File: src/rtl/cache_ctrl_pkg.sv
// Shared types and constants for the data-cache refill controller.
package cache_ctrl_pkg;

  // Controller states: idle/hit pass-through, memory read, memory write, cache fill.
  typedef enum logic [1:0] {
    IDLE   = 2'd0,
    RD_REQ = 2'd1,
    WR_REQ = 2'd2,
    FILL   = 2'd3
  } refill_state_t;

  // Clears the byte-offset bits so every memory and fill access is word aligned.
  // Wide enough for any practical address width; users slice the low bits.
  localparam logic [63:0] WORD_ALIGN_MASK = ~64'h3;

endpackage

File: src/rtl/mem_timeout_counter.sv
// Counts request cycles without an ack; flags the cycle on which the wait
// would reach TIMEOUT-1 so the controller can abort on that same edge.
module mem_timeout_counter #(
  parameter int TIMEOUT = 64
) (
  input  logic clk,
  input  logic rst,
  input  logic clear,
  input  logic enable,
  output logic expired
);

  localparam int W = (TIMEOUT > 2) ? $clog2(TIMEOUT) : 1;
  localparam logic [W-1:0] LAST     = W'(TIMEOUT - 1);
  localparam logic [W-1:0] PRE_LAST = W'(TIMEOUT - 2);

  logic [W-1:0] count_q;

  // Cycle counter: restarts on clear, advances while waiting, saturates at TIMEOUT-1.
  always_ff @(posedge clk or posedge rst) begin
    if (rst) begin
      count_q <= '0;
    end else if (clear) begin
      count_q <= '0;
    end else if (enable && (count_q != LAST)) begin
      count_q <= count_q + 1'b1;
    end
  end

  // High when this un-acked cycle is the one that brings the count to TIMEOUT-1.
  assign expired = enable && (count_q == PRE_LAST);

endmodule

File: src/rtl/cache_refill_controller.sv
// Miss handler between the CPU load/store port, the cache and data memory.
// Load hits pass through combinationally; load misses and all stores stall,
// run one req/ack memory transaction and finish with a one-cycle cache fill.
module cache_refill_controller
  import cache_ctrl_pkg::*;
#(
  parameter int DATA_WIDTH = 32,
  parameter int ADDR_WIDTH = 32,
  parameter int TIMEOUT    = 64
) (
  input  logic                  clk,
  input  logic                  rst,
  input  logic                  cpu_req_i,
  input  logic                  cpu_we_i,
  input  logic [ADDR_WIDTH-1:0] cpu_addr_i,
  input  logic [DATA_WIDTH-1:0] cpu_wdata_i,
  input  logic                  cache_hit_i,
  input  logic [DATA_WIDTH-1:0] cache_rdata_i,
  output logic                  stall_o,
  output logic                  cpu_rvalid_o,
  output logic [DATA_WIDTH-1:0] cpu_rdata_o,
  output logic                  fill_en_o,
  output logic [ADDR_WIDTH-1:0] fill_addr_o,
  output logic [DATA_WIDTH-1:0] fill_data_o,
  output logic                  mem_req_o,
  output logic                  mem_we_o,
  output logic [ADDR_WIDTH-1:0] mem_addr_o,
  output logic [DATA_WIDTH-1:0] mem_wdata_o,
  input  logic                  mem_ack_i,
  input  logic [DATA_WIDTH-1:0] mem_rdata_i,
  output logic                  timeout_o
);

  localparam logic [ADDR_WIDTH-1:0] ALIGN = WORD_ALIGN_MASK[ADDR_WIDTH-1:0];

  refill_state_t         state_q;
  logic [ADDR_WIDTH-1:0] addr_q;
  logic [DATA_WIDTH-1:0] wdata_q;
  logic [DATA_WIDTH-1:0] rdata_q;
  logic                  we_q;
  logic                  aborted_q;
  logic                  timeout_q;

  logic in_req;
  logic tmo_expired;

  assign in_req = (state_q == RD_REQ) || (state_q == WR_REQ);

  // Wait counter restarts whenever no request is outstanding; an ack stops it.
  mem_timeout_counter #(
    .TIMEOUT(TIMEOUT)
  ) u_timeout (
    .clk    (clk),
    .rst    (rst),
    .clear  (!in_req),
    .enable (in_req && !mem_ack_i),
    .expired(tmo_expired)
  );

  // Controller FSM plus the latched address, store data and captured read data.
  always_ff @(posedge clk or posedge rst) begin
    if (rst) begin
      state_q   <= IDLE;
      addr_q    <= '0;
      wdata_q   <= '0;
      rdata_q   <= '0;
      we_q      <= 1'b0;
      aborted_q <= 1'b0;
      timeout_q <= 1'b0;
    end else begin
      case (state_q)
        IDLE: begin
          if (cpu_req_i && (cpu_we_i || !cache_hit_i)) begin
            addr_q    <= cpu_addr_i & ALIGN;
            we_q      <= cpu_we_i;
            aborted_q <= 1'b0;
            if (cpu_we_i) begin
              wdata_q <= cpu_wdata_i;
              state_q <= WR_REQ;
            end else begin
              state_q <= RD_REQ;
            end
          end
        end
        RD_REQ, WR_REQ: begin
          if (mem_ack_i) begin
            if (state_q == RD_REQ) rdata_q <= mem_rdata_i;
            state_q <= FILL;
          end else if (tmo_expired) begin
            // Abort: an aborted load returns zero, and the error stays set until reset.
            timeout_q <= 1'b1;
            aborted_q <= 1'b1;
            rdata_q   <= '0;
            state_q   <= FILL;
          end
        end
        FILL: state_q <= IDLE;
        default: state_q <= IDLE;
      endcase
    end
  end

  // Output decode; everything is forced low while reset is asserted.
  always_comb begin
    stall_o      = 1'b0;
    cpu_rvalid_o = 1'b0;
    cpu_rdata_o  = '0;
    fill_en_o    = 1'b0;
    fill_addr_o  = '0;
    fill_data_o  = '0;
    mem_req_o    = 1'b0;
    mem_we_o     = 1'b0;
    mem_addr_o   = '0;
    mem_wdata_o  = '0;
    if (!rst) begin
      case (state_q)
        IDLE: begin
          if (cpu_req_i) begin
            if (!cpu_we_i && cache_hit_i) begin
              cpu_rvalid_o = 1'b1;
              cpu_rdata_o  = cache_rdata_i;
            end else begin
              stall_o = 1'b1;
            end
          end
        end
        RD_REQ, WR_REQ: begin
          stall_o    = 1'b1;
          mem_req_o  = 1'b1;
          mem_we_o   = (state_q == WR_REQ);
          mem_addr_o = addr_q;
          if (state_q == WR_REQ) mem_wdata_o = wdata_q;
        end
        FILL: begin
          if (!aborted_q) begin
            fill_en_o   = 1'b1;
            fill_addr_o = addr_q;
            fill_data_o = we_q ? wdata_q : rdata_q;
          end
          if (!we_q) begin
            cpu_rvalid_o = 1'b1;
            cpu_rdata_o  = rdata_q;
          end
        end
        default: ;
      endcase
    end
  end

  assign timeout_o = timeout_q;

endmodule
File: config.mk
export PLATFORM = ihp-sg13g2
export DESIGN_NAME = cache_refill_controller
export DESIGN_NICKNAME = d
export VERILOG_FILES = /design/src/rtl/cache_ctrl_pkg.sv /design/src/rtl/mem_timeout_counter.sv /design/src/rtl/cache_refill_controller.sv
export SDC_FILE = /design/constraint.sdc
export NUM_CORES = 1
export LEC_CHECK = 0
export BUFFER_PORTS_ARGS = -buffer_cell sg13g2_buf_2
export CAP_MARGIN = 15
export CELL_PAD_IN_SITES_DETAIL_PLACEMENT = 0
export CELL_PAD_IN_SITES_GLOBAL_PLACEMENT = 1
export CORE_ASPECT_RATIO = 0.7
export CORE_MARGIN = 24
export CORE_UTILIZATION = 37
export CTS_CLUSTER_SIZE = 4
export DETAILED_ROUTE_END_ITERATION = 16
export GPL_TIMING_DRIVEN = 0
export HOLD_SLACK_MARGIN = 0.1
export PLACE_DENSITY_LB_ADDON = 0.08
export SLEW_MARGIN = 20
export SYNTH_ARGS = -nofsm -noshare
export SYNTH_HDL_FRONTEND = slang
export SYNTH_SLANG_ARGS = --single-unit
export TNS_END_PERCENT = 1
File: constraint.sdc
create_clock -name clk -period 3.95 [get_ports clk]
set_input_delay 0.79 -clock clk [delete_from_list [all_inputs] [get_ports clk]]
set_output_delay 0.79 -clock clk [all_outputs]
set_load 0.01 [all_outputs]
**Yosys cells after proc, flatten, opt, wreduce, memory -nomap -nowiden**

Cells that the tools add are included.

- Flip-flop bits (word level): 105
- Input bits: 134
- Output and inout bits: 166
- Word-level logic and storage cells: 88

- $add $sub $neg: 1
- Equality and inequality tests: 11
- Mux-type cells: 47
- Bitwise operators: 1
- Reductions and logical operators: 20

Operators by type and width:

| kind | count |
|---|---|
| $mux W32 | 19 |
| $pmux W32 S2 | 1 |
| $mux W1 | 17 |
| $mux W6 | 2 |
| $reduce_and A3 Y1 | 3 |
| $mux W2 | 4 |
| $add A6 B1 Y6 const B | 1 |
| $eq A6 B6 Y1 const B | 1 |
| $ne A2 B2 Y1 const B | 3 |
| $ne A6 B6 Y1 const B | 1 |
| $pmux W1 S2 | 3 |
| $pmux W2 S3 | 1 |
| $logic_and A1 B1 Y1 | 5 |
| $eq A2 B2 Y1 const B | 2 |
| $ne A2 B1 Y1 const B | 2 |
| $reduce_and A2 Y1 | 2 |
| $reduce_and A4 Y1 | 1 |
| $reduce_bool A2 Y1 | 2 |
| $logic_not A1 Y1 | 3 |
| $ne A3 B3 Y1 const B | 1 |
| $eq A2 B1 Y1 const B | 1 |
| $logic_not A2 Y1 | 1 |
| $logic_or A1 B1 Y1 | 2 |
| $reduce_or A2 Y1 | 1 |
| $not A1 Y1 | 1 |

**Logic depth before layout (Yosys ltp)**

Gate-level depths: netlist (run 1).

- Depth in word-level cells: 7
- Depth in mapped cells: 8
- Gate-level depth less buffers: 4

**Modules after synthesis**

From an unflattened synthesis (run 1), not the netlist that was laid out.

- Cells, all modules: 633
- Area total of the unflattened synthesis: 10821.0 µm²

Modules (own cells, without submodules):

| module | instances | cells an instance | area each (µm²) | sequential area each (µm²) |
|---|---|---|---|---|
| cache_refill_controller | 1 | 602 | 10280.3 | 4849.9 |
| mem_timeout_counter | 1 | 31 | 540.7 | 293.9 |

**Worst setup path after synthesis (run 1)**

OpenSTA, ideal clock, no wires.

- Path kind: input to output
- Start point: input port rst
- End point: output port stall_o
- Arrival: 2.815 ns
- Required time: 3.160 ns
- Path slack: 0.345 ns
- Stages: 4
- Buffers on the path: 1
- Path through: buf_1 -> inv_1 -> nand2_1 -> a21oi_1

- Longest elaborated chain between the ends: 1

RTL lines:

| what | line | source |
|---|---|---|
| from (decl) | cache_refill_controller.sv:12 | `input logic rst,` |
| $mux W1 | cache_refill_controller.sv:115 | `if (!rst) begin` |
| to (decl) | cache_refill_controller.sv:19 | `output logic stall_o,` |

No other way between the ends.

**Worst setup path in the final report (run 1)**

- Start point: input port rst
- End point: output port cpu_rdata_o[5]

- Longest elaborated chain between the ends: 1

RTL lines:

| what | line | source |
|---|---|---|
| $mux W32 | cache_refill_controller.sv:115 |  |
| to (decl) | cache_refill_controller.sv:21 | `output logic [DATA_WIDTH-1:0] cpu_rdata_o,` |

No other way between the ends.

==> summary.md, run 1 <==
| Metric | Value |
|---|---|
| Status | `finished, violations left` |
| Failing checks | `max-fanout violations` |
| Metal3 Usage GRT | `15.30%` |
| Hold Vio Cnt, Final | `0` |
| Cts hold-fix bufs | `0` |
| Critical path type | `in -> out` |
| RePlAce Congestion | `0.5845` |
| Design Area, Final | `14060 sq um` |
| Slowest Stage Delay on Critical Path | `0.48 ns` |
| Initial antenna violation count | `0` |
| Critical Path Fanout Max | `8` |
| RSZ-0062 raised after global routing | `false` |
| Grt ovf | `0` |
| Postcts setup bufs | `0` |
| Critical Path End Type | `primary output` |
| # fillers | `1595` |
| Worst-path cell chain | `buf_1, nor4_2, buf_8, buf_1, a22oi_1, inv_1, buf_2` |
| Initial Util | `37.81%` |
| Yosys reg bits | `105` |
| Clock-pin slew on the worst setup and hold paths | `0.03 ns` |
| Final setup TNS | `0 ns` |
| Largest net degree at the start of global routing | `17` |
| Leading cell types in the layout, fill and taps excluded | `buf_2 (311), and2_1 (127), dfrbpq_1 (105)` |
| Share of post-route cells with drive strength above 1 | `34.71%` |
| Post-DP Area | `13280 sq um` |
| Max-Cap Viols | `0` |
| Hold EP | `u_timeout.count_q[5]` |
| Vias in the first global route | `5792` |
| 1st-iter DRT viols | `223` |
| Mapped Area | `10200 sq um` |
| Grt Metal2 use | `23.44%` |
| P per Cell Area | `324.5 nW/um^2` |
| Die area | `46060 sq um` |
| RR Endpoint | `wdata_q[29]` |
| Cell Rows | `36` |
| Max-fanout violation count | `1` |
| Most Crowded Layer GR | `Metal2` |
| Final Cycle Share | `72.11%` |
| Setup violators final | `0` |
| Reg2Reg Launch Point | `state_q[1]` |
| Sequential share of the synthesized area | `50.44%` |
| Port bufs | `292` |
| Worst Path Arrival | `2.06 ns` |
| Clock buffer count from CTS | `17` |
| Core area | `26980 sq um` |
| Commonest non-fill, non-tap cell in the layout | `buf_2` |
| Via count | `5322` |
| Cells after Synth | `596` |
| Worst Hold Launch | `u_timeout.count_q[5]` |
| H-tree depth | `4` |
| CTS root buf | `buf_8` |
| Final wirelength | `33.72 mm` |
| Max IR drop VDD | `0.006568 V` |
| Final Util | `52.13%` |
| Global-route Metal4 utilization | `0%` |
| Family with the most delay on the worst path | `buffers and inverters` |
| Clk Latency, worst-skew pair | `0.30 ns` |
| Die extent in y | `186.9 um` |
| Area Overhead vs Synth | `37.89%` |
| I/O Pins | `300` |
| Critical path's most frequent cell | `buf_1` |
| DRC Markers | `0` |
| Worst R2R Path Depth | `8` |
| Post-CTS sizing | `0` |
| DR vias/cell | `5.481` |
| Hold/Removal Path Class | `reg -> reg` |
| Ant. Diodes | `0` |
| Final clock skew | `0.006169 ns` |
| Pre-antenna DRT Iters | `4` |
| Hold Path Cell Cnt | `2` |
| Final Power | `4.563 mW` |
| CTS sink cnt | `105` |
| Worst Tran Pin Value | `0.5205 ns` |
| Worst path required time | `3.16 ns` |
| Total track usage | `9.439%` |
| CTS tree | `built` |
| Chip width | `246.4 um` |
| Hpwl dp | `28.86 mm` |
| Synthesis Warnings | `1` |
| Syn avg cell area | `17.11 sq um` |
| Distinct cells, synth | `25` |
| Max clock buf depth | `2` |
| Critical path launch point type | `input port` |
| Routed Antenna Nets | `0` |
| P_leak | `895.9 nW` |
| R2R Setup Slk | `2.46 ns` |
| Final #Nets | `1100` |
| Slew Limit Headroom | `79.24%` |
| Tap cell count | `0` |
| Fmax | `351.1 MHz` |
| CP max-delay cell | `nor4_2` |
| Final worst path period need | `2.848 ns` |
| Slew Limit Fails | `0` |
| First-pass GRT wire length | `47.73 mm` |
| Drt wl/cell | `34.72 um` |
| WP buf/inv | `5` |
==> per-layer routing <==
layer | part of all wire (%) | wire length, um | vias up
Metal1 | - | - | 2797
Metal2 | 55 | 18550 | 2469
Metal3 | 44 | 14770 | 56
Metal4 | 1.2 | 390 | 0
Metal5 | 0 | 0 | -
==> power by group <==
part	switching [mW]	internal, mW
clock network	0.322	0.612
registers	0.225	2.08
logic	0.633	0.694
total	1.18	3.38
==> worst max path at each step <==
stage / start / end / slack, ns / cells past startpoint
after floorplan: rst / stall_o / 0.34 / 4
after global placement: rst / stall_o / -0.49 / 5
after detailed placement: rst / cpu_rdata_o[17] / 1.06 / 7
after CTS: rst / cpu_rdata_o[17] / 1.05 / 7
after global routing: rst / cpu_rdata_o[17] / 0.92 / 7
final: rst / cpu_rdata_o[5] / 1.10 / 7
==> cells by family (layout without fill, tap and decap cells) <==
logic type | count (synthesis) | count (layout) | synth area share [%]
flip-flops | 105 | 105 | 50.44
buffers and inverters | 90 | 462 | 6.921
other | 1 | 4 | 0.07117
multiplexers | 62 | 62 | 11.03
AND/OR/NAND/NOR | 228 | 228 | 19.80
AO/OA/AOI/OAI | 110 | 110 | 11.73
==> through the flow <==
step / setup WS [ns] / hold WS (ns) / cells
2_1_floorplan: 0.3449 / 0.2703 / 599
3_3_place_gp: -0.4893 / 0.2876 / 891
3_5_place_dp: 1.063 / 0.2934 / 947
4_1_cts: 1.054 / 0.3022 / 971
5_1_grt: 0.9199 / 0.3233 / 971
6_report: 1.102 / 0.2971 / 971
==> flip-flops by register name (all words and copies together) (netlist names) <==
name               flops
rdata_q               32
wdata_q               32
addr_q                30
u_timeout.count_q      6
state_q                2
aborted_q              1
timeout_o              1
we_q                   1
==> final cells by class <==
cell class,instances,area (sq um),share of cell area [%]
Multi-Input combinational cell,400,4342,30.87
Clock inverter,7,38.10,0.2709
Inverter,39,212.3,1.509
Buffer,51,493.5,3.509
Clock buffer,17,749.3,5.328
Tie cell,4,29.03,0.2064
Timing Repair Buffer,348,3055,21.73
Sequential cell,105,5144,36.58
==> tightest hold or removal path: stages (launching register included) <==
cell and delay (ns):
dfrbpq_1 0.19, a21oi_1 0.05, nor2_1 0.03
==> synth_stat cells <==
cell type    n  share of area, %
buf_1       26               1.9
nor4_1       2              0.21
nor3_1       3              0.27
nand2_1      5              0.36
or3_1        1              0.12
dfrbpq_1   105                50
a221oi_1     3              0.43
or2_1        6              0.53
buf_8        5               1.2
nor4_2       1              0.21
nand2b_1     3              0.27
buf_4        1              0.14
o21ai_1      4              0.36
a22oi_1     33               3.5
nor2b_1     35               3.1
tielo        1             0.071
a21o_1      34               4.2
and2_1     127                11
nor2_1      41               2.9
and4_1       2              0.28
inv_1       39               2.1
nor2_2       2              0.21
buf_2       19               1.7
a21oi_1     36               3.2
mux2_1      62                11
No activity file was read; power rests on OpenSTA's default activity.
==> run 2: changes to the inputs <==
--- a/config.mk
+++ b/config.mk
@@ -11,7 +11,7 @@
 export CELL_PAD_IN_SITES_GLOBAL_PLACEMENT = 1
 export CORE_ASPECT_RATIO = 0.7
 export CORE_MARGIN = 24
-export CORE_UTILIZATION = 37
+export CORE_UTILIZATION = 33
 export CTS_CLUSTER_SIZE = 4
 export DETAILED_ROUTE_END_ITERATION = 16
 export GPL_TIMING_DRIVEN = 0
==> constraint.sdc (replaced) <==
create_clock -name clk -period 2.28 [get_ports clk]
set_input_delay 0.456 -clock clk [delete_from_list [all_inputs] [get_ports clk]]
set_output_delay 0.456 -clock clk [all_outputs]
set_load 0.01 [all_outputs]
==> summary.md, run 2 (same netlist as run 1, synthesis figures left out) <==
| Metric | Value |
|---|---|
| Cts hold-fix bufs | `0 (unchanged)` |
| Chip width | `258.1 um (+4.7%)` |
| Metal2 WL | `18.72 mm (+0.92%)` |
| Initial antenna violation count | `0 (unchanged)` |
| Final setup TNS | `0 ns (unchanged)` |
| P_leak | `1094 nW (+22%)` |
| Port bufs | `292 (unchanged)` |
| Cell Rows | `38 (+5.6%)` |
| Failing checks | `max-fanout violations` |
| Critical path type | `reg -> out` |
| Via count | `5335 (+0.24%)` |
| Placed cell count | `945 (-0.21%)` |
| Area Overhead vs Synth | `38.14%` |
| Hpwl dp | `29.38 mm (+1.8%)` |
| Core area | `30130 sq um (+12%)` |
| Final Cycle Share | `92.92%` |
| Critical Path Fanout Max | `8 (unchanged)` |
| Setup violators final | `0 (unchanged)` |
| Largest net degree at the start of global routing | `17 (unchanged)` |
| Reg2Reg Launch Point | `state_q[1]` |
| Ant. Diodes | `0 (unchanged)` |
| Grt ovf | `0 (unchanged)` |
| Hold Vio Cnt, Final | `0 (unchanged)` |
| Critical Path End Type | `primary output` |
| Critical path launch point type | `flip-flop` |
| Die area | `50360 sq um (+9.3%)` |
| Status | `finished, violations left` |
| Max-fanout violation count | `1 (unchanged)` |
| Final #Nets | `1100 (unchanged)` |
| CP startpoint | `state_q[0]` |
| Clock-pin slew on the worst setup and hold paths | `0.03 ns (about the same)` |
| Worst Path Arrival | `1.66 ns (-0.40 ns)` |
| I/O Pins | `300 (unchanged)` |
| H-tree depth | `4 (unchanged)` |
| Slew Limit Fails | `0 (unchanged)` |
| CTS root buf | `buf_8` |
| Worst Tran Pin Value | `0.3044 ns (-0.2161 ns)` |
| 1st-iter DRT viols | `258 (+16%)` |
| Fmax | `472.0 MHz` |
| Footprint of the multi-input gates | `4349 sq um (+0.17%)` |
| Max-Cap Viols | `0 (unchanged)` |
| RSZ-0062 raised after global routing | `false` |
| DR WL Metal3 | `15.10 mm (+2.2%)` |
| Final cell count without fillers | `971 (unchanged)` |
| P per Cell Area | `562.0 nW/um^2 (+73%)` |
| Routed Antenna Nets | `0 (unchanged)` |
| DR vias/cell | `5.494 (+0.24%)` |
| Initial Util | `33.85% (-4.0 points)` |
| First-pass GRT wire length | `48.58 mm (+1.8%)` |
| Die extent in y | `195.1 um (+4.4%)` |
| Pre-antenna DRT Iters | `4 (unchanged)` |
| RePlAce Congestion | `0.5545 (-5.1%)` |
| CTS sink cnt | `105 (unchanged)` |
| Share of post-route cells with drive strength above 1 | `35.02% (+0.31 points)` |
| Commonest non-fill, non-tap cell in the layout | `buf_2` |
| Worst-path cell chain | `buf_8, nand2b_1, and2_1, buf_1, nor2_2, buf_2, buf_1, and2_1, buf_2` |
| Final Power | `7.918 mW (+74%)` |
| Final worst path period need | `2.119 ns` |
| Tap cell count | `0 (unchanged)` |
| Max clock buf depth | `2 (unchanged)` |
| Max IR drop VDD | `0.006323 V (-3.7%)` |
| Routed wl Metal4 | `516 um (+32%)` |
| Slew Limit Headroom | `87.86% (+8.6 points)` |
| RR Endpoint | `wdata_q[14]` |
| Total track usage | `8.829% (-0.61 points)` |
| Final wirelength | `34.34 mm (+1.9%)` |
| Final worst-path setup slack | `0.1615 ns (-0.9401 ns)` |
| Drt wl/cell | `35.37 um (+1.9%)` |
| Leading cell types in the layout, fill and taps excluded | `buf_2 (311), and2_1 (127), dfrbpq_1 (105)` |
| Final clock skew | `0.005471 ns (-0.0006984 ns)` |
| Hold/Removal Path Class | `reg -> reg` |
| Clk Latency, worst-skew pair | `0.30 ns (about the same)` |
| DRC Markers | `0 (unchanged)` |
| # fillers | `1841 (+15%)` |
| Final Util | `46.76% (-5.4 points)` |
| Pre-CTS WS | `0.02178 ns (-1.042 ns)` |
| R2R Setup Slk | `0.81 ns (-1.65 ns)` |
| Slowest Stage Delay on Critical Path | `0.20 ns (-0.28 ns)` |
| CTS tree | `built` |
| Clock buffer count from CTS | `17 (unchanged)` |
| Vias in the first global route | `5794 (+0.035%)` |
| CP max-delay cell | `nand2b_1` |
| Critical Path End | `mem_addr_o[13]` |
| Largest registers | `rdata_q (32), wdata_q (32), addr_q (30)` |
| Worst path required time | `1.82 ns (-1.34 ns)` |
| Worst R2R Path Depth | `8 (unchanged)` |
| FF/Latch Area | `5144 sq um (unchanged)` |
-- run 2: worst min-delay path by stage --
| stage | from | end | slack (ns) | cells past startpoint |
|---|---|---|---|---|
| 2_1_floorplan | u_timeout.count_q[5] | u_timeout.count_q[5] | 0.27 | 2 |
| 3_3_place_gp | u_timeout.count_q[5] | u_timeout.count_q[5] | 0.28 | 2 |
| 3_5_place_dp | u_timeout.count_q[5] | u_timeout.count_q[5] | 0.30 | 2 |
| 4_1_cts | u_timeout.count_q[5] | u_timeout.count_q[5] | 0.30 | 2 |
| 5_1_grt | cpu_addr_i[16] | addr_q[16] | 0.31 | 2 |
| 6_report | u_timeout.count_q[5] | u_timeout.count_q[5] | 0.30 | 2 |
-- run 2: area by class of cell --
cell class              count  share of cell area (%)
multi-input cells         400                   30.87
plain buffers              51                   3.503
tie cells                   4                  0.2061
inverters                  39                   1.520
clock inverters             7                  0.2704
clock buffers              17                   5.319
flip-flops and latches    105                   36.51
repair buffers            348                   21.80
-- run 2: what timing repair did --
item,CTS,global route
endpoints found under the hold margin,0,0
resized for setup,0,1
setup endpoints to repair,24,24
pin swaps,1,0
setup buffers,2,0
-- run 2: worst max-delay path: cells and delay by family (launching register included) --
kind / cells / cell delay (ns)
buffers and inverters: 5 / 0.60
flip-flops: 1 / 0.18
AND/OR/NAND/NOR: 4 / 0.59
-- run 2: report_power, final --
group          internal, mW  switching (mW)  total, mW
Combinational          1.20            1.10       2.31
Sequential             3.60           0.380       3.98
Clock                  1.06           0.573       1.63
-- run 2: stage by stage --
stage | instance area (sq um) | hold WS (ns)
after floorplan | 10220 | 0.2703
after global placement | 12870 | 0.2825
after detailed placement | 13260 | 0.2954
after CTS | 14080 | 0.3035
after global routing | 14090 | 0.3104
final | 14090 | 0.3047
-- run 2: layer usage --
layer | up-vias | track usage (%) | share of wire (%)
Metal1 | 2780 | - | -
Metal2 | 2471 | 21.88 | 55
Metal3 | 84 | 14.16 | 44
Metal4 | 0 | 0 | 1.5
Metal5 | - | 0 | 0
